This design was run with a modified .lib file in place of the original IHP SG13G2 PDK's. Gate delays, capacitances and power were changed (see the excerpt below), so these are not the results of the original IHP SG13G2. The PDK's .lef, .gds and wire RC files are unchanged.

File: config.mk
export PLATFORM = ihp-sg13g2
export DESIGN_NAME = ns_channel_arbiter
export DESIGN_NICKNAME = d
export VERILOG_FILES = /design/src/rtl/ns_pkg.sv /design/src/rtl/ns_rr_pick.sv /design/src/rtl/ns_channel_arbiter.sv
export SDC_FILE = /design/constraint.sdc
export NUM_CORES = 1
export LEC_CHECK = 0
export CORE_AREA = 20 20 83 86
export DETAILED_ROUTE_END_ITERATION = 16
export DIE_AREA = 0 0 103 106
export DONT_BUFFER_PORTS = 1
export LIB_FILES = /design/modified/sg13g2_stdcell_typ_1p20V_25C.lib
export PLACE_DENSITY = 0.57
export SYNTH_ARGS = -nofsm -noshare
export SYNTH_HDL_FRONTEND = slang
export SYNTH_SLANG_ARGS = --single-unit
File: constraint.sdc
create_clock -name clock_i -period 1.1 [get_ports clock_i]
set_input_delay 0.055 -clock clock_i [delete_from_list [all_inputs] [get_ports clock_i]]
set_output_delay 0.055 -clock clock_i [all_outputs]
set_load 0.02 [all_outputs]
File: src/rtl/ns_pkg.sv
// ns_pkg: shared types and constants for the channel arbiter and the protocol model.
// Holds the arbiter state encoding, the agent-index width, the agent role indices
// and the rotating-priority distance helper used by the picker and the top.
package ns_pkg;

    typedef enum logic [1:0] {IDLE, GRANT, SNOOP, BUSY} arb_state_t;

    localparam int AGENT_IW       = 2;
    localparam int NUM_AGENTS_DEF = 3;
    localparam int INITIATOR_IDX  = 0;
    localparam int RESPONDER_IDX  = 1;
    localparam int INTRUDER_IDX   = 2;

    // Scan position of agent idx when the scan starts just after agent last.
    function automatic int rr_dist(input int idx, input int last, input int n);
        return idx > last ? idx - last - 1 : idx + n - last - 1;
    endfunction

endpackage

File: src/rtl/ns_rr_pick.sv
// ns_rr_pick: combinational rotating-priority picker.
// Ports: req_i   - candidate request vector
//        last_i  - last granted index; scanning starts at last_i+1 mod NUM_AGENTS
//        idx_o   - first requesting index in scan order
//        found_o - at least one request present
module ns_rr_pick
    import ns_pkg::*;
#(
    parameter int NUM_AGENTS = NUM_AGENTS_DEF,
    parameter int MSB        = AGENT_IW - 1
) (
    input  logic [NUM_AGENTS-1:0] req_i,
    input  logic [MSB:0]          last_i,
    output logic [MSB:0]          idx_o,
    output logic                  found_o
);

    localparam int IW = MSB + 1;

    int best;

    always_comb begin
        best  = NUM_AGENTS;
        idx_o = '0;
        for (int i = 0; i < NUM_AGENTS; i++)
            if (req_i[i] && rr_dist(i, int'(last_i), NUM_AGENTS) < best) begin
                best  = rr_dist(i, int'(last_i), NUM_AGENTS);
                idx_o = IW'(i);
            end
        found_o = |req_i;
    end

endmodule

File: src/rtl/ns_channel_arbiter.sv
// ns_channel_arbiter: round-robin scheduler for the single shared protocol channel.
// Optional snoop slot enabled by defining NS_CHANNEL_ARBITER_SNOOP_EN.
// Ports: clock_i/reset_i   - clock, asynchronous active-high reset
//        send_req_i        - per-agent send request
//        send_dst_i        - packed per-agent destination, agent i at [i*(MSB+1) +: MSB+1]
//        done_i            - per-agent consumption of the in-flight message
//        grant_valid_o     - one-cycle send grant
//        grant_src_o/dst_o - selected sender / destination (selectS / selectO)
//        chan_busy_o       - message in flight
//        drop_o            - one-cycle pulse when an undelivered message times out
//        req_err_o         - one-cycle pulse when an illegal request is skipped
//        snoop_valid_o     - intruder snoop slot
module ns_channel_arbiter
    import ns_pkg::*;
#(
    parameter int NUM_AGENTS  = NUM_AGENTS_DEF,
    parameter int MSB         = AGENT_IW - 1,
    parameter int TIMEOUT     = 6,
    parameter int TW          = 3
`ifdef NS_CHANNEL_ARBITER_SNOOP_EN
    , parameter int SNOOP_AGENT = INTRUDER_IDX
`endif
) (
    input  logic                          clock_i,
    input  logic                          reset_i,
    input  logic [NUM_AGENTS-1:0]         send_req_i,
    input  logic [NUM_AGENTS*(MSB+1)-1:0] send_dst_i,
    input  logic [NUM_AGENTS-1:0]         done_i,
    output logic                          grant_valid_o,
    output logic [MSB:0]                  grant_src_o,
    output logic [MSB:0]                  grant_dst_o,
    output logic                          chan_busy_o,
    output logic                          drop_o,
    output logic                          req_err_o,
    output logic                          snoop_valid_o
);

    localparam int IW = MSB + 1;

    arb_state_t            state_q;
    logic [MSB:0]          rr_last_q, grant_src_q, grant_dst_q;
    logic [TW-1:0]         timer_q;
    logic                  grant_valid_q, chan_busy_q, drop_q, req_err_q;
    logic [MSB:0]          dst_a [NUM_AGENTS];
    logic [NUM_AGENTS-1:0] legal;
    logic [MSB:0]          win_idx, ill_idx, dst_d;
    logic                  win_found, ill_found, req_err_d;

    always_comb begin
        for (int i = 0; i < NUM_AGENTS; i++) begin
            dst_a[i] = send_dst_i[i*IW +: IW];
            legal[i] = int'(dst_a[i]) != i && int'(dst_a[i]) < NUM_AGENTS;
        end
    end

    ns_rr_pick #(.NUM_AGENTS(NUM_AGENTS), .MSB(MSB)) u_pick_legal (
        .req_i  (send_req_i & legal),
        .last_i (rr_last_q),
        .idx_o  (win_idx),
        .found_o(win_found)
    );

    ns_rr_pick #(.NUM_AGENTS(NUM_AGENTS), .MSB(MSB)) u_pick_illegal (
        .req_i  (send_req_i & ~legal),
        .last_i (rr_last_q),
        .idx_o  (ill_idx),
        .found_o(ill_found)
    );

    assign dst_d = dst_a[win_idx];
    // An illegal requester only counts if the scan meets it before the winner.
    assign req_err_d = ill_found && (!win_found ||
        rr_dist(int'(ill_idx), int'(rr_last_q), NUM_AGENTS) <
        rr_dist(int'(win_idx), int'(rr_last_q), NUM_AGENTS));

`ifdef NS_CHANNEL_ARBITER_SNOOP_EN
    logic snoop_valid_q;
    assign snoop_valid_o = snoop_valid_q;
`else
    assign snoop_valid_o = 1'b0;
`endif

    // rr_last_q doubles as the latched sender for the whole transaction.
    always_ff @(posedge clock_i or posedge reset_i) begin
        if (reset_i) begin
            state_q       <= IDLE;
            rr_last_q     <= IW'(NUM_AGENTS - 1);
            grant_src_q   <= '0;
            grant_dst_q   <= '0;
            timer_q       <= '0;
            grant_valid_q <= 1'b0;
            chan_busy_q   <= 1'b0;
            drop_q        <= 1'b0;
            req_err_q     <= 1'b0;
`ifdef NS_CHANNEL_ARBITER_SNOOP_EN
            snoop_valid_q <= 1'b0;
`endif
        end else begin
            grant_valid_q <= 1'b0;
            drop_q        <= 1'b0;
            req_err_q     <= 1'b0;
`ifdef NS_CHANNEL_ARBITER_SNOOP_EN
            snoop_valid_q <= 1'b0;
`endif
            case (state_q)
                IDLE: begin
                    req_err_q <= req_err_d;
                    if (win_found) begin
                        state_q       <= GRANT;
                        rr_last_q     <= win_idx;
                        grant_src_q   <= win_idx;
                        grant_dst_q   <= dst_d;
                        grant_valid_q <= 1'b1;
                    end
                end
                GRANT: begin
                    chan_busy_q <= 1'b1;
`ifdef NS_CHANNEL_ARBITER_SNOOP_EN
                    if (int'(rr_last_q) != SNOOP_AGENT) begin
                        state_q       <= SNOOP;
                        snoop_valid_q <= 1'b1;
                        grant_src_q   <= IW'(SNOOP_AGENT);
                    end else
                        state_q <= BUSY;
`else
                    state_q <= BUSY;
`endif
                end
                SNOOP: begin
                    state_q     <= BUSY;
                    grant_src_q <= rr_last_q;
                end
                BUSY: begin
                    timer_q <= timer_q + 1'b1;
                    if (done_i[grant_dst_q]) begin
                        state_q     <= IDLE;
                        timer_q     <= '0;
                        chan_busy_q <= 1'b0;
                    end else if (timer_q == TW'(TIMEOUT - 1)) begin
                        state_q     <= IDLE;
                        timer_q     <= '0;
                        chan_busy_q <= 1'b0;
                        drop_q      <= 1'b1;
                    end
                end
            endcase
        end
    end

    assign grant_valid_o = grant_valid_q;
    assign grant_src_o   = grant_src_q;
    assign grant_dst_o   = grant_dst_q;
    assign chan_busy_o   = chan_busy_q;
    assign drop_o        = drop_q;
    assign req_err_o     = req_err_q;

endmodule

File: ihp-sg13g2_excerpts/config.mk
# Excerpt of ihp-sg13g2/config.mk
# The design's config.mk overrides what is set with ?=.
export DONT_USE_CELLS += \
sg13g2_lgcp_1 \
sg13g2_sighold \
sg13g2_slgcp_1 \
sg13g2_dfrbp_2
export IO_PLACER_V ?= Metal2
export IO_PLACER_H ?= Metal3
export CORE_MARGIN ?= 17.5
export PLACE_DENSITY ?= 0.65
export MIN_ROUTING_LAYER    ?= Metal2
export MAX_ROUTING_LAYER    ?= Metal5
File: ihp-sg13g2_excerpts/tech.lef
# Excerpt of ihp-sg13g2/lef/sg13g2_tech.lef
LAYER Metal1
  TYPE ROUTING ;
  DIRECTION HORIZONTAL ;
  PITCH 0.42 ;
  WIDTH 0.16 ;
END Metal1
LAYER Metal2
  TYPE ROUTING ;
  DIRECTION VERTICAL ;
  PITCH 0.48 ;
  WIDTH 0.20 ;
END Metal2
LAYER Metal3
  TYPE ROUTING ;
  DIRECTION HORIZONTAL ;
  PITCH 0.42 ;
  WIDTH 0.20 ;
END Metal3
LAYER Metal4
  TYPE ROUTING ;
  DIRECTION VERTICAL ;
  PITCH 0.48 ;
  WIDTH 0.20 ;
END Metal4
LAYER Metal5
  TYPE ROUTING ;
  DIRECTION HORIZONTAL ;
  PITCH 0.42 ;
  WIDTH 0.20 ;
END Metal5
# Excerpt of ihp-sg13g2/lef/sg13g2_stdcell.lef
SITE CoreSite
  CLASS CORE ;
  SIZE 0.48 BY 3.78 ;
END CoreSite
File: ihp-sg13g2_excerpts/setRC.tcl
# Excerpt of ihp-sg13g2/setRC.tcl
# Resistance in kohm and capacitance in pF, per um of wire. Final timing uses extracted values instead.
set_layer_rc -layer Metal2 -resistance 2.53519E-03 -capacitance 1.69121E-04
set_layer_rc -layer Metal3 -resistance 1.54329E-03 -capacitance 1.82832E-04
set_layer_rc -layer Metal4 -resistance 6.31424E-04 -capacitance 1.66454E-04
set_layer_rc -layer Metal5 -resistance 6.84051E-04 -capacitance 8.57431E-05
set_wire_rc -signal -resistance 2.07259E-03 -capacitance 1.73072E-04
set_wire_rc -clock -resistance 2.48603E-03 -capacitance 1.44812E-04
File: ihp-sg13g2_excerpts/modified/cells.lib
/* Modified .lib (not the original IHP SG13G2 values) */
/* An excerpt, not the whole library; the values are the modified ones that the flow read. It holds,
   for a selection of cell families, the type with the most total area after synthesis (run 1). It
   also covers part of the worst setup path after synthesis (run 1). Delay tables are given for some
   arcs of that path, cut to the rows and columns near its slews and loads. Where several tables fit
   an arc's edges, the slowest sets its delay; tables that set no delay on this path are left out.
   Further tables are examples, with their first few index points only. Everything else is left out.
   */
/* /design/modified/sg13g2_stdcell_typ_1p20V_25C.lib (modified) */
library (sg13g2_stdcell_typ_1p20V_25C) {
  delay_model : table_lookup;
  capacitive_load_unit (1,pf);
  leakage_power_unit : "1pW";
  time_unit : "1ns";
  voltage_unit : "1V";
  nom_voltage : 1.2;
  power_lut_template (POWER_7x7ds1) {
    variable_1 : input_transition_time;
    variable_2 : total_output_net_capacitance;
  }
  lu_table_template (TIMING_DELAY_7x7ds1) {
    variable_1 : input_net_transition;
    variable_2 : total_output_net_capacitance;
  }
  power_lut_template (passive_POWER_7x1ds1) {
    variable_1 : input_transition_time;
  }
  cell (sg13g2_a21oi_1) {
    area : 9.072;
    cell_leakage_power : 145.386;
    pin (Y) {
      direction : "output";
      function : "!((A1*A2)+B1)";
      internal_power () {
        related_pin : "B1";
        rise_power (POWER_7x7ds1) {
          index_1 ("0.0186, 0.0966");
          index_2 ("0.001, 0.0234");
          values ( \
            "0.00216068, 0.00259179", \
            "0.00210341, 0.00235201" \
          );
        }
      }
    }
    pin (A1) {
      direction : "input";
      capacitance : 0.00331531;
    }
    pin (A2) {
      direction : "input";
      capacitance : 0.00335444;
    }
    pin (B1) {
      direction : "input";
      capacitance : 0.00316612;
    }
  }
  cell (sg13g2_a22oi_1) {
    area : 10.8486;
    pin (Y) {
      direction : "output";
      function : "!((A1*A2)+(B1*B2))";
      timing () {
        related_pin : "A2";
        timing_sense : negative_unate;
        timing_type : combinational;
        when : "(A1 * B1)";
        cell_rise (TIMING_DELAY_7x7ds1) {
          index_1 ("0.0186, 0.0966");
          index_2 ("0.001, 0.0234");
          values ( \
            "0.049727, 0.155658", \
            "0.0740641, 0.18302" \
          );
        }
      }
    }
    pin (A1) {
      direction : "input";
      capacitance : 0.00341397;
    }
    pin (A2) {
      direction : "input";
      capacitance : 0.00340526;
    }
    pin (B1) {
      direction : "input";
      capacitance : 0.00334166;
    }
    pin (B2) {
      direction : "input";
      capacitance : 0.00331693;
    }
  }
  cell (sg13g2_and2_1) {
    area : 9.072;
    cell_leakage_power : 147.243;
    pin (X) {
      direction : "output";
      function : "(A*B)";
      timing () {
        related_pin : "A";
        timing_sense : positive_unate;
        timing_type : combinational;
        cell_rise (TIMING_DELAY_7x7ds1) {
          index_1 ("0.0186, 0.0966");
          index_2 ("0.001, 0.0234");
          values ( \
            "0.0556899, 0.113469", \
            "0.0827292, 0.141326" \
          );
        }
      }
    }
    pin (A) {
      direction : "input";
      capacitance : 0.00256799;
    }
    pin (B) {
      direction : "input";
      capacitance : 0.00256148;
    }
  }
  cell (sg13g2_buf_8) {
    area : 23.5872;
    cell_leakage_power : 1066.74;
    pin (X) {
      direction : "output";
      function : "A";
      timing () {
        related_pin : "A";
        timing_sense : positive_unate;
        timing_type : combinational;
        cell_rise (TIMING_DELAY_7x7ds1) {
          index_1 ("0.0186, 0.0966");
          index_2 ("0.001, 0.1872, 0.312");
          values ( \
            "0.0446963, 0.102969, 0.138062", \
            "0.0749428, 0.134156, 0.16913" \
          );
        }
      }
    }
    pin (A) {
      direction : "input";
      capacitance : 0.00779486;
    }
  }
  cell (sg13g2_dfrbpq_1) {
    area : 48.9888;
    cell_leakage_power : 387.992;
    pin (Q) {
      direction : "output";
      function : "IQ";
      timing () {
        related_pin : "CLK";
        timing_sense : non_unate;
        timing_type : rising_edge;
        cell_rise (TIMING_DELAY_7x7ds1) {
          index_1 ("0.0186, 0.0966");
          index_2 ("0.001, 0.0234, 0.039, 0.0648");
          values ( \
            "0.179759, 0.254789, 0.304603, 0.387253", \
            "0.222965, 0.298657, 0.348604, 0.430843" \
          );
        }
      }
    }
    pin (CLK) {
      direction : "input";
      capacitance : 0.00376676;
      internal_power () {
        rise_power (passive_POWER_7x1ds1) {
          index_1 ("0.0186, 0.0966");
          values ( \
            "0.00673855, 0.0065029" \
          );
        }
      }
    }
    pin (D) {
      direction : "input";
      capacitance : 0.00193068;
    }
    pin (RESET_B) {
      direction : "input";
      capacitance : 0.00691786;
    }
    ff (IQ,IQN) {
      clear : "RESET_B'";
      clocked_on : "CLK";
      next_state : "D";
    }
  }
  cell (sg13g2_inv_1) {
    area : 5.4432;
    cell_leakage_power : 64.2633;
    pin (Y) {
      direction : "output";
      function : "!(A)";
      timing () {
        related_pin : "A";
        timing_sense : negative_unate;
        timing_type : combinational;
        cell_rise (TIMING_DELAY_7x7ds1) {
          index_1 ("0.0186, 0.0966, 0.174");
          index_2 ("0.001, 0.0234");
          values ( \
            "0.0141896, 0.0585789", \
            "0.027485, 0.0878915", \
            "0.0341269, 0.111111" \
          );
        }
      }
    }
    pin (A) {
      direction : "input";
      capacitance : 0.00381371;
    }
  }
  cell (sg13g2_mux2_1) {
    area : 18.144;
    cell_leakage_power : 206.925;
    pin (X) {
      direction : "output";
      function : "(!S*A0)+(S*A1)";
      timing () {
        related_pin : "S";
        timing_sense : negative_unate;
        timing_type : combinational;
        when : "(A0 * !A1)";
        cell_fall (TIMING_DELAY_7x7ds1) {
          index_1 ("0.0966, 0.174, 0.3294");
          index_2 ("0.001, 0.0234");
          values ( \
            "0.128994, 0.178498", \
            "0.14495, 0.194365", \
            "0.167836, 0.217322" \
          );
        }
      }
    }
    pin (A0) {
      direction : "input";
      capacitance : 0.0025303;
    }
    pin (A1) {
      direction : "input";
      capacitance : 0.002625;
    }
    pin (S) {
      direction : "input";
      capacitance : 0.00459578;
    }
  }
  cell (sg13g2_nand2_1) {
    area : 7.2576;
    cell_leakage_power : 120.243;
    pin (Y) {
      direction : "output";
      function : "!(A*B)";
      internal_power () {
        related_pin : "B";
        rise_power (POWER_7x7ds1) {
          index_1 ("0.0186, 0.0966");
          index_2 ("0.001, 0.0234");
          values ( \
            "0.00140025, 0.00150616", \
            "0.00129074, 0.00140844" \
          );
        }
      }
    }
    pin (A) {
      direction : "input";
      capacitance : 0.00308795;
    }
    pin (B) {
      direction : "input";
      capacitance : 0.00318659;
    }
  }
  cell (sg13g2_nand2b_1) {
    area : 9.072;
    pin (Y) {
      direction : "output";
      function : "!(!A_N*B)";
      timing () {
        related_pin : "B";
        timing_sense : negative_unate;
        timing_type : combinational;
        cell_fall (TIMING_DELAY_7x7ds1) {
          index_1 ("0.0966, 0.174");
          index_2 ("0.001, 0.0234");
          values ( \
            "0.0746263, 0.204919", \
            "0.0920196, 0.242574" \
          );
        }
      }
    }
    pin (A_N) {
      direction : "input";
      capacitance : 0.00239913;
    }
    pin (B) {
      direction : "input";
      capacitance : 0.00323715;
    }
  }
  cell (sg13g2_nor2b_1) {
    area : 9.072;
    cell_leakage_power : 115.93;
    pin (Y) {
      direction : "output";
      function : "!(A+!B_N)";
      timing () {
        related_pin : "A";
        timing_sense : negative_unate;
        timing_type : combinational;
        cell_rise (TIMING_DELAY_7x7ds1) {
          index_1 ("0.0186, 0.0966");
          index_2 ("0.001, 0.0234");
          values ( \
            "0.0377945, 0.179854", \
            "0.0623319, 0.217595" \
          );
        }
      }
    }
    pin (A) {
      direction : "input";
      capacitance : 0.00304042;
    }
    pin (B_N) {
      direction : "input";
      capacitance : 0.00235657;
    }
  }
  cell (sg13g2_o21ai_1) {
    area : 9.072;
    cell_leakage_power : 136.771;
    pin (Y) {
      direction : "output";
      function : "!((A1+A2)*B1)";
      timing () {
        related_pin : "A1";
        timing_sense : negative_unate;
        timing_type : combinational;
        cell_rise (TIMING_DELAY_7x7ds1) {
          index_1 ("0.0186, 0.0966");
          index_2 ("0.001, 0.0234");
          values ( \
            "0.0701836, 0.234808", \
            "0.100116, 0.268834" \
          );
        }
      }
    }
    pin (A1) {
      direction : "input";
      capacitance : 0.00455159;
    }
    pin (A2) {
      direction : "input";
      capacitance : 0.00450981;
    }
    pin (B1) {
      direction : "input";
      capacitance : 0.004333;
    }
  }
  cell (sg13g2_or2_1) {
    area : 9.072;
    cell_leakage_power : 126.385;
    pin (X) {
      direction : "output";
      function : "(A+B)";
      timing () {
        related_pin : "B";
        timing_sense : positive_unate;
        timing_type : combinational;
        cell_fall (TIMING_DELAY_7x7ds1) {
          index_1 ("0.0186, 0.0966, 0.174");
          index_2 ("0.001, 0.0234");
          values ( \
            "0.0584911, 0.102541", \
            "0.0802244, 0.124862", \
            "0.0956386, 0.141307" \
          );
        }
      }
    }
    pin (A) {
      direction : "input";
      capacitance : 0.00323406;
    }
    pin (B) {
      direction : "input";
      capacitance : 0.00300923;
    }
  }
  cell (sg13g2_tielo) {
    area : 7.2576;
    cell_leakage_power : 87.3505;
    pin (L_LO) {
      direction : "output";
      function : "0";
    }
  }
  cell (sg13g2_xor2_1) {
    area : 14.5152;
    cell_leakage_power : 136.765;
    pin (X) {
      direction : "output";
      function : "(A^B)";
      timing () {
        related_pin : "A";
        timing_sense : non_unate;
        timing_type : combinational;
        cell_rise (TIMING_DELAY_7x7ds1) {
          index_1 ("0.0186, 0.0966");
          index_2 ("0.001, 0.0234");
          values ( \
            "0.0440446, 0.143", \
            "0.0655047, 0.167825" \
          );
        }
      }
    }
    pin (A) {
      direction : "input";
      capacitance : 0.0053431;
    }
    pin (B) {
      direction : "input";
      capacitance : 0.00477612;
    }
  }
}
(results with the modified .lib)
# After elaboration in Yosys (flattened, before gate mapping)
# Index checks and enable logic that the tools add are counted.
# totals
ff_bits	15
latchBits	0
ramBits	0
romBits	0
in_bits	14
out_inout_bits	9
n_memories	0
# classes
add_sub_neg	21
n_mul	0
div	0
n_lt_le_gt_ge	15
eq_ne	8
shifts	0
muxes	34
bitwise_logic	4
reduce_logical	23
# ops
op	n
32-bit 2-to-1 mux	8
32-bit < comparator	5
32-bit by 2-bit subtractor with 32-bit output, second input constant	5
32-bit by 3-bit < comparator with 1-bit output, second input constant	1
2-bit 2-to-1 mux	8
1-bit 2-to-1 mux	11
1-bit logical AND	10
4-bit by 2-bit subtractor with 5-bit output, second input constant	2
2-bit AND reduction	4
3-bit by 2-bit subtractor with 4-bit output	2
3-bit by 2-bit subtractor with 4-bit output, first input constant	2
3-bit by 2-bit subtractor with 4-bit output, second input constant	2
2-bit by 2-bit adder with 3-bit output, second input constant	2
3-bit AND	2
2-bit < comparator, second input constant	3
3-bit 2-to-1 mux	2
2-bit != test, second input constant	3
2-bit case mux with 3 select lines	1
2-bit nonzero test	3
3-bit OR reduction	2
2-bit by 2-bit subtractor with 3-bit output	2
2-bit by 2-bit subtractor with 3-bit output, first input constant	2
2-bit binary-select mux with 2-bit select	1
2-bit == test, second input constant	2
19 further kinds	20

# Depth between registers and ports, before layout
# Gate-level depths: netlist (run 1).
# depth
ltp_word	20
ltp_mapped	5
ltp_nobuf	5

# By module
# From an unflattened synthesis (run 1), not the netlist that was laid out.
# unflattened
hier_cells	123
area_unflattened_um2	1788.8
# by_module_without_submodules
mod	instances	cells_each	area_per_inst_um2	seq_area_each_um2
ns_channel_arbiter	1	105	1621.9	734.8
ns_rr_pick	2	9	83.5	0.0

# Least setup slack after synthesis (run 1)
# OpenSTA, ideal clock, no wires.
# synth_timing
path_kind	register to register
startpoint	reg grant_dst_q[0] (netlist: grant_dst_o[0])
endpoint	reg timer_q[1]
setup_ns	0.150
arrival_time_ns	0.815
slack_ns	0.135
stages_incl_launch_ff	6
path_buffers	0
synth_period_minus_slack_ns	0.965
cell_sequence	dfrbpq_1 > mux2_1 > a22oi_1 > nand2b_1 > or2_1 > o21ai_1
# synth_via
elab_chain_len	3
# synth_rtl
element	line	source
start: declaration	ns_channel_arbiter.sv:41	logic [MSB:0] rr_last_q, grant_src_q, grant_dst_q;
start signal: assignment	ns_channel_arbiter.sv:112	grant_dst_q <= dst_d;
1-bit binary-select mux with 2-bit select	ns_channel_arbiter.sv:135	if (done_i[grant_dst_q]) begin
1-bit 2-to-1 mux (implied by the code)	ns_channel_arbiter.sv:135	
3-bit 2-to-1 mux	ns_channel_arbiter.sv:135	
end signal: assignment	ns_channel_arbiter.sv:134	timer_q <= timer_q + 1'b1;
end: declaration	ns_channel_arbiter.sv:42	logic [TW-1:0] timer_q;
# No other way between the ends. The select of a mux whose other input is x is not followed.
# A chain may end at the register's enable or synchronous reset.

# Worst setup path after layout (run 1)
# layout_timing
startpoint	reg rr_last_q[1]
endpoint	reg grant_dst_q[0] (netlist: grant_dst_o[0])
# layout_via
elab_chain_len	15
# layout_rtl
element	line	source
start: declaration	ns_channel_arbiter.sv:41	
start signal: assignment	ns_channel_arbiter.sv:87	rr_last_q <= IW'(NUM_AGENTS - 1);
start signal: assignment	ns_channel_arbiter.sv:110	rr_last_q <= win_idx;
2-bit by 2-bit subtractor with 3-bit output	ns_pkg.sv:16	return idx > last ? idx - last - 1 : idx + n - last - 1;
32-bit by 2-bit subtractor with 32-bit output	ns_pkg.sv:16	
32-bit by 3-bit < comparator with 1-bit output	ns_rr_pick.sv:26	if (req_i[i] && rr_dist(i, int'(last_i), NUM_AGENTS) < best) begin
1-bit logical AND	ns_rr_pick.sv:26	
32-bit 2-to-1 mux	ns_rr_pick.sv:26	
32-bit < comparator	ns_rr_pick.sv:26	
1-bit logical AND	ns_rr_pick.sv:26	
32-bit 2-to-1 mux	ns_rr_pick.sv:26	
32-bit < comparator	ns_rr_pick.sv:26	
1-bit logical AND	ns_rr_pick.sv:26	
2-bit 2-to-1 mux (*)	ns_rr_pick.sv:26	
2-bit inverter with 3-bit output (implied by the code) (*)	ns_channel_arbiter.sv:70	assign dst_d = dst_a[win_idx];
2-bit binary-select mux with 2-bit select (*)	ns_channel_arbiter.sv:70	
2-bit 2-to-1 mux (implied by the code) (*) (2 in a row)	ns_channel_arbiter.sv:70	
# Every way passes the cells marked *; elsewhere a longest branch is shown, timed or not. The select of a mux whose other input is x is not followed.

# Cells and area after synthesis (run 1), for the excerpt's cell types
# synth_cells_by_type
cell	n	area_um2
dfrbpq_1	15	734.8
a21oi_1	8	72.6
nand2_1	10	72.6
nor2b_1	7	63.5
o21ai_1	7	63.5
nand2b_1	5	45.4
inv_1	8	43.5
mux2_1	2	36.3
buf_8	1	23.6
and2_1	2	18.1
or2_1	2	18.1
xor2_1	1	14.5
a22oi_1	1	10.8
tielo	1	7.3
types not in the excerpt (12)	25	295.7
all cells	95	1520.4

# Slew, load and delay along the worst setup path after synthesis (run 1)
# OpenSTA, ideal clock, no wires.
# synth_launch
path_kind	register to register
launch_clock_arrival_ns	0.0000
# synth_path_arcs
cell	pins	edge_in_out	input_transition_ns	fanout	load_pF	arc_delay_ns
dfrbpq_1	CLK->Q	rise->rise	0.0000	4	0.0309	0.2682
mux2_1	S->X	rise->fall	0.1531	1	0.0034	0.1458
a22oi_1	A2->Y	fall->rise	0.0268	3	0.0096	0.0932
nand2b_1	B->Y	rise->fall	0.0988	3	0.0104	0.1300
or2_1	B->X	fall->fall	0.0969	2	0.0087	0.0956
o21ai_1	A1->Y	fall->rise	0.0310	1	0.0019	0.0817
# synth_capture
arrival_time_ns	0.8146
required_ns	0.9500
slack_ns	0.1355

(results with the modified .lib)
==> results of run 1 <==
[layer usage]
metal   wire (um)  vias up  part of all wire
Metal3       1152        4              0.42
Metal4          9        0            0.0033
Metal5          0        -                 0
Metal1          -      355                 -
Metal2       1553      310              0.57
[worst min path at each step]
stage | to | start | cells after the start | slack [ns]
final | req_err_o | send_req_i[1] | 2 | 0.04
after global routing | req_err_o | send_req_i[1] | 2 | 0.04
after CTS | req_err_o | send_req_i[1] | 2 | 0.03
after detailed placement | req_err_o | send_req_i[1] | 2 | 0.19
after global placement | req_err_o | send_req_i[1] | 2 | 0.18
after floorplan | req_err_o | send_req_i[1] | 2 | 0.16
[Yosys cell counts (2+ instances only)]
cell / number / share of area
nand3_1: 3 / 0.018
a221oi_1: 3 / 0.029
nand3b_1: 4 / 0.033
mux2_1: 2 / 0.024
and2_1: 2 / 0.012
o21ai_1: 7 / 0.042
nor2_1: 3 / 0.014
inv_1: 8 / 0.029
a21o_1: 5 / 0.042
or2_1: 2 / 0.012
dfrbpq_1: 15 / 0.48
nand2_1: 10 / 0.048
nor2b_1: 7 / 0.042
nand2b_1: 5 / 0.030
a21oi_1: 8 / 0.048
[area by class of cell]
class / count / area [sq um]
Timing Repair Buffer: 6 / 43.55
Fill cell: 241 / 2186
Inverter: 8 / 43.55
Sequential cell: 15 / 734.8
Tie cell: 1 / 7.258
Clock inverter: 1 / 5.443
Multi-Input combinational cell: 69 / 707.6
Clock buffer: 5 / 45.36
[cells by family (layout without fill, tap and decap cells)]
logic type / after synthesis / after routing / share of synthesized area
other: 1 / 1 / 0.004773
flip-flops: 15 / 15 / 0.4833
XOR/XNOR: 1 / 1 / 0.009547
buffers and inverters: 10 / 20 / 0.04893
multiplexers: 3 / 3 / 0.03699
AO/OA/AOI/OAI: 24 / 24 / 0.1670
AND/OR/NAND/NOR: 41 / 41 / 0.2494
[sequential cells by signal (all words and copies together) (netlist names)]
name           cells
state_q            2
chan_busy_o        1
req_err_o          1
drop_o             1
timer_q            3
grant_dst_o        2
grant_src_o        2
rr_last_q          2
grant_valid_o      1
[power by group through the flow]
stage                     registers, W  logic [W]  clock network (W)
after floorplan               0.000768   0.000364                  0
after global placement        0.000789   0.000436                  0
after detailed placement      0.000796   0.000443                  0
after CTS                     0.000790   0.000449           0.000212
after global routing          0.000811   0.000516           0.000234
final                         0.000783   0.000446           0.000203
[metrics by stage]
stage	hold WS [ns]	setup slack (ns)	instance area [sq um]	util
after global routing	0.04212	0.004628	1588	0.4207
after CTS	0.03186	0.08306	1584	0.4197
final	0.04055	0.08068	1588	0.4207
after global placement	0.1828	0.1034	1533	0.4063
after detailed placement	0.1870	0.09277	1533	0.4063
after floorplan	0.1566	0.1355	1520	-
[critical path: stages, from the launching register on]
cell and delay (ns):
dfrbpq_1 0.31, nand3b_1 0.21, a21oi_1 0.11, a21oi_1 0.06, nor2_1 0.09, nand3b_1 0.10
==> impl_metrics.toml, run 1 <==
[status]
outcome = "completed"

[pwr]
p_int_w = 0.0008693
switchingPower_w = 0.0005629
p_comb_frac = 0.311
power.share.switching = 0.3930
irDropWorstVdd_mv = 14.77
p_seq_frac = 0.547
total_power_w = 0.001432
p_leak_nw = 204.6
power_per_cell_area_nw_per_um2 = 902.2
clkPwrFrac = 0.142

[logic_synthesis]
ys_seq_area_frac = 0.4833
ys_ff_latch = 15
yosysWarnings = 1
postSynthCellCount = 95
ys.flop_type = "dfrbpq_1"
yosys.cell_types.count = 26
syn_nets = 109
syn_avg_cell_area_sq_um = 16.00
synth_area_sq_um = 1520

[worst_hold_path]
hold_path_class = "in2reg"

[floorplanning]
die_x_um = 103
core-area_sq_um = 3774
fp.dieArea_sq_um = 10920
rows = 16
die_y_um = 106
taps = 0
io_pins = 23
start_util = 0.4029

[final_layout]
layout.cells.non_filler = 105
drive_above_1_share = 0.09524
area_delta_synth_final_pct = 4.415
num_antenna_cells = 0
most-common-layout-cells = "15 x dfrbpq_1, 10 x nand2_1, 9 x inv_1, 8 x a21oi_1, 7 x o21ai_1"
nets = 120
final_common_cell = "dfrbpq_1"

[setup_path]
crit_end = "grant_dst_o[0]"
crit_fanout = 7
critPathRequiredTime_ns = 1.10
cp-end-kind = "register"
rrSetupSlack_ns = 0.08
r2r_start = "rr_last_q[1]"
critical_path.startpoint = "rr_last_q[1]"
start_kind = "register"
criticalPathCategory = "reg2reg"
reg2reg_to = "grant_dst_o[0]"
ff2ff_path_depth = 5
worstPathArrival_ns = 1.02

[clock_network]
cts_buffer_depth = 2
postCtsSetupBuffers = 0
clkLatencyLatePin_ns = 0.14
h-tree-depth = 2
cts_tree = "done"
cts_resized = 0
clkTransAtPathRegs_ns = 0.04
cts-buffers-inserted = 5
cts.sinks = 15
hold_buffers = 0
cts_root_buf = "buf_2"

[sta]
hold_viol_final = 0
skew_ns = 0.002393
setup_viol = 0
timing.fmax_mhz = 981.0
relSlewSlack = 0.9112
layout_min_cycle_time_ns = 1.019
setup_tns_ns = 0
drv_fanout = 0
slew_viol_final = 0
period_share = 0.9267
rsz0062_at_grt = "no"
worst_pin_slew_ns = 0.2227

[detailed_routing]
drt_iter0_drc = 44
post-route-drc-count = 0
dr.pass1.iters = 4
vias = 669
viasPerCell = 6.371
wl_per_cell_um = 25.86
drt_wl_total_mm = 2.715
ant_nets = 0

[run]
cap_viol_max_count = 0

[grt]
grt.total_usage = 0.03815
antenna_found_initial = 0
grt_use_metal4 = 0
grt-busiest-layer = "Metal2"
grtUsagemetal3 = 0.05760
grt.metal2_usage = 0.1016
grt_pass1_vias = 697
grt-ovfl-total = 0
grt_pass1_wl_mm = 4.356
grt_max_degree = 8

[placed_design]
gp_congestion = 0.5040
dp_cells = 99
portBuffers = 0
dp_hpwl_mm = 2.218
(Power assumes the default switching activity.)
==> run 2: changes to the inputs <==
Settings changed: CTS_BUF_LIST from default to sg13g2_buf_4 sg13g2_buf_8 sg13g2_buf_16.
Clock period 1.1 ns to 1 ns, I/O delays scaled along.
(results with the modified .lib)
==> run 2 against run 1 <==
Register-to-register slack lost 0.02 ns. Combinational power grew 20%. Critical path type unchanged. Sequential share of layout area shrank 2.5 points. Global-route usage grew 0.077 points. Via count grew 4.8%. Critical path depth grew 1.
==> impl_metrics.toml, run 2 (synthesis results as in run 1) <==
[placed_design]
gp_congestion = 0.5107
dp_cells = 107
portBuffers = 0
dp_hpwl_mm = 2.229
pre_cts_ws_ns = 0.02663

[detailed_routing]
post-route-drc-count = 0
vias = 701
drt_wl_total_mm = 2.698
viasPerCell = 6.204
dr.pass1.iters = 4
wl_per_cell_um = 23.88
ant_nets = 0
drt_iter0_drc = 62

[worst_hold_path]
hold_path_class = "in2reg"

[grt]
grt-ovfl-total = 0
grt_max_degree = 8
grt_pass1_vias = 714
grt_pass1_wl_mm = 4.413
grt.total_usage = 0.03892
antenna_found_initial = 0

[setup_path]
crit_cells = 6
path_buf_inv = 1
rrSetupSlack_ns = 0.06
worstPathArrival_ns = 0.92
crit_end = "req_err_o"
cpMaxStageDelayCell = "dfrbpq_2"
crit_family = "simple AND/OR/NAND/NOR gates"
critPathRequiredTime_ns = 0.98
start_kind = "register"
cp-end-kind = "register"
r2r_start = "rr_last_q[1]"
criticalPathCategory = "reg2reg"
crit_fanout = 4
path_cells = "buf_1 -> nand2_1 -> o21ai_1 -> a221oi_1 -> nand2b_1 -> nor4_2"
critical_path.startpoint = "rr_last_q[1]"
slowest_delay_ns = 0.22
ff2ff_path_depth = 6
reg2reg_to = "req_err_o"

[floorplanning]
fp.dieArea_sq_um = 10920
io_pins = 23
die_y_um = 106
taps = 0
start_util = 0.4029
die_x_um = 103
core-area_sq_um = 3774
rows = 16

[sta]
rsz0062_at_grt = "yes"
fin_hold_ws_ns = 0.03724
slew_viol_final = 0
worst_pin_slew_ns = 0.2024
skew_ns = 0.001763
hold_viol_final = 0
timing.fmax_mhz = 1062
setup_viol = 0
drv_fanout = 0
layout_min_cycle_time_ns = 0.9417
period_share = 0.9417
relSlewSlack = 0.9193
layout_setup_ws_ns = 0.05835

[clock_network]
clkLatencyLatePin_ns = 0.14
cts_tree = "done"
cts.sinks = 15
cts_buffer_depth = 2
cts_root_buf = "buf_4"
cts-buffers-inserted = 5
h-tree-depth = 2
hold_buffers = 0
clkTransAtPathRegs_ns = 0.03

[final_layout]
area_delta_synth_final_pct = 11.10
nets = 128
most-common-layout-cells = "14 x buf_1, 12 x dfrbpq_1, 10 x nand2_1, 9 x inv_1, 8 x a21oi_1"
largest_reg_flops = 3
num_antenna_cells = 0
layout.cells.non_filler = 113
regMostFlops = "timer_q"
final_common_cell = "buf_1"
drive_above_1_share = 0.1239

[pwr]
power_per_cell_area_nw_per_um2 = 989.8
total_power_w = 0.001672
p_leak_nw = 193.6
irDropWorstVdd_mv = 10.01

[status]
outcome = "completed"

[run]
cap_viol_max_count = 0
run 2: where the power goes:
part | total, W | switching, W | internal [W]
Combinational | 0.000534 | 0.000313 | 0.000221
Sequential | 0.000854 | 0.000162 | 0.000691
Clock | 0.000284 | 0.000155 | 0.000129
run 2: worst register-to-register path, delay by kind of cell, from the launching register on:
family / cells / stage delay, ns
AND/OR/NAND/NOR: 3 / 0.35
buffers and inverters: 1 / 0.08
AO/OA/AOI/OAI: 2 / 0.12
flip-flops: 1 / 0.22
run 2: cell type report:
| class | count | area (sq um) |
|---|---|---|
| inverters | 8 | 43.55 |
| tie cells | 1 | 7.258 |
| multi-input cells | 69 | 718.5 |
| repair buffers | 14 | 101.6 |
| clock inverters | 1 | 5.443 |
| clock buffers | 5 | 72.58 |
| fillers | 248 | 2085 |
| flip-flops and latches | 15 | 740.3 |
run 2: worst min-delay path by stage:
stage,start,to,cells past startpoint,slack (ns)
floorplan,send_req_i[1],req_err_o,2,0.15
global placement,send_req_i[1],req_err_o,2,0.17
detailed placement,send_req_i[1],req_err_o,2,0.18
CTS,send_req_i[1],req_err_o,2,0.03
global route,send_req_i[1],req_err_o,2,0.04
finish,send_req_i[1],req_err_o,2,0.04
run 2: metal layers:
metal	GRT usage	up-vias	wire length, um
Metal5	0	-	0
Metal4	0	0	66
Metal3	0.06188	13	1229
Metal2	0.09931	317	1401
Metal1	-	371	-
run 2: per-stage QoR:
step,TNS (ns),area (sq um),util
finish,0,1689,0.4476
global route,-0.007182,1689,0.4476
CTS,0,1669,0.4423
detailed placement,0,1591,0.4216
global placement,0,1591,0.4216
floorplan,0,1520,-
run 2: timing repair:
action,CTS,global route
setup endpoints to repair,0,6
setup buffers,0,0
gates resized for setup,0,5
==> run 3: changes to the inputs <==
Clock period 1 ns to 0.94 ns, I/O delays scaled along.
(results with the modified .lib)
==> run 3 against run 2 <==
Clock power is 30% higher. Critical path depth stayed put. Count of clock-buffer cells in the layout is 2 higher. Final cell count is 8.0% higher. Combinational power is 22% higher. Via count is 1.9% higher. Utilization is 2.7 points higher. Setup slack worse by 0.023 ns. Global-route usage is 0.067 points lower. Die area stayed put. Critical path type unchanged. Critical endpoint unchanged. Highest routed layer unchanged.
==> impl_metrics.toml, run 3 (synthesis results as in run 1) <==
[sta]
slew_viol_final = 0
layout_min_cycle_time_ns = 0.9047
relSlewSlack = 0.9213
drv_fanout = 0
skew_ns = 0.004955
setup_viol = 0
rsz0062_at_grt = "yes"
hold_viol_final = 0
worst_pin_slew_ns = 0.1974
layout_setup_ws_ns = 0.03525
timing.fmax_mhz = 1105
period_share = 0.9625

[clock_network]
cts_root_buf = "buf_4"
cts_buffer_depth = 2
clkTransAtPathRegs_ns = 0.03
cts.sinks = 15
h-tree-depth = 2
cts_tree = "done"
cts-buffers-inserted = 5
clkLatencyLatePin_ns = 0.14

[grt]
grt_pass1_wl_mm = 4.456
grt-ovfl-total = 0
antenna_found_initial = 0
grt.total_usage = 0.03824
grt_max_degree = 9
grt_pass1_vias = 742

[setup_path]
crit_family = "simple AND/OR/NAND/NOR gates"
path_cells = "buf_2 -> nand2_2 -> o21ai_1 -> a221oi_1 -> nand2b_1 -> nor4_2"
worstPathArrival_ns = 0.89
cp-end-kind = "register"
rrSetupSlack_ns = 0.04
cpMaxStageDelayCell = "dfrbpq_2"
start_kind = "register"
crit_fanout = 4
critPathRequiredTime_ns = 0.93
path_buf_inv = 1
criticalPathCategory = "reg2reg"
slowest_delay_ns = 0.23

[detailed_routing]
dr.pass1.iters = 4
ant_nets = 0
viasPerCell = 5.852
wl_per_cell_um = 22.71
post-route-drc-count = 0
drt_iter0_drc = 36
wl_metal2_mm = 1.490
drt_wl_total_mm = 2.771
vias = 714
metal4WireLength_um = 53
metal3WireLength_mm = 1.226

[floorplanning]
die_y_um = 106
start_util = 0.4029
io_pins = 23
core-area_sq_um = 3774
rows = 16
fp.dieArea_sq_um = 10920
die_x_um = 103
taps = 0

[final_layout]
num_antenna_cells = 0
fillers = 239
fin_util = 0.4750
most-common-layout-cells = "17 x buf_1, 13 x dfrbpq_1, 9 x nand2_1, 9 x inv_1, 8 x a21oi_1"
final_common_cell = "buf_1"
largest_reg_flops = 3
drive_above_1_share = 0.1639
area_delta_synth_final_pct = 17.90
nets = 135
regMostFlops = "timer_q"

[placed_design]
gp_congestion = 0.5174
dp_hpwl_mm = 2.253
portBuffers = 0
pre_cts_ws_ns = 0.02293

[pwr]
power_per_cell_area_nw_per_um2 = 1060
p_leak_nw = 186.9
irDropWorstVdd_mv = 14.03

[run]
cap_viol_max_count = 0

[worst_hold_path]
hold_path_class = "in2reg"

[status]
outcome = "completed"
==> run 3: layer usage <==
layer,part of all wire,global-route usage,vias to the layer above
Metal3,0.44,0.05958,15
Metal1,-,-,387
Metal5,0,0,-
Metal2,0.54,0.09931,312
Metal4,0.019,0,0
==> run 3: final cells by class <==
cell class                      instances  area [sq um]  share of cell area
Clock buffer                            7         101.6             0.05668
Clock inverter                          1         5.443            0.003036
Inverter                                8         43.55             0.02429
Multi-Input combinational cell         69         722.1              0.4028
Sequential cell                        15         738.5              0.4119
Tie cell                                1         7.258            0.004049
Timing Repair Buffer                   21         174.2             0.09717
==> run 3: power breakdown <==
group | switching [W] | total (W) | internal (W)
registers | 0.000148 | 0.000880 | 0.000733
logic | 0.000379 | 0.000651 | 0.000273
clock network | 0.000179 | 0.000369 | 0.000190
==> run 3: through the flow <==
step                hold WS [ns]  instance area [sq um]  std cells  power, W  setup TNS (ns)
finish                   0.02060                   1793        122  0.001901               0
global route             0.03145                   1793        122  0.002057        -0.05832
CTS                     0.006879                   1738        118  0.001890               0
detailed placement        0.1572                   1631        110  0.001509               0
global placement          0.1609                   1631        110  0.001499               0
floorplan                 0.1486                   1522         95  0.001327               0
==> run 3: worst reg2reg max path, delay by kind of cell (launching register included) <==
kind                   cells  stage delay (ns)
flip-flops                 1             0.23
AND/OR/NAND/NOR            3             0.33
buffers and inverters      1             0.08
AO/OA/AOI/OAI              2             0.12
==> run 3: worst paths after layout <==
check	startpoint	to	depth (start not counted)
max	rr_last_q[1]	req_err_o	6
min	send_req_i[1]	req_err_o	2
max reg2reg	rr_last_q[1]	req_err_o	6
min reg2reg	timer_q[0]	drop_o	2
max in group asynchronous	reset_i	grant_src_o[0]	2
min in group asynchronous	reset_i	timer_q[0]	1
==> run 3: timing repair <==
action / in CTS / in global routing
setup buffers: 0 / 4
hold endpoints to repair: 0 / 0
hold buffers: 0 / 0
endpoints found under the setup margin: 0 / 10
gates resized for setup: 0 / 7
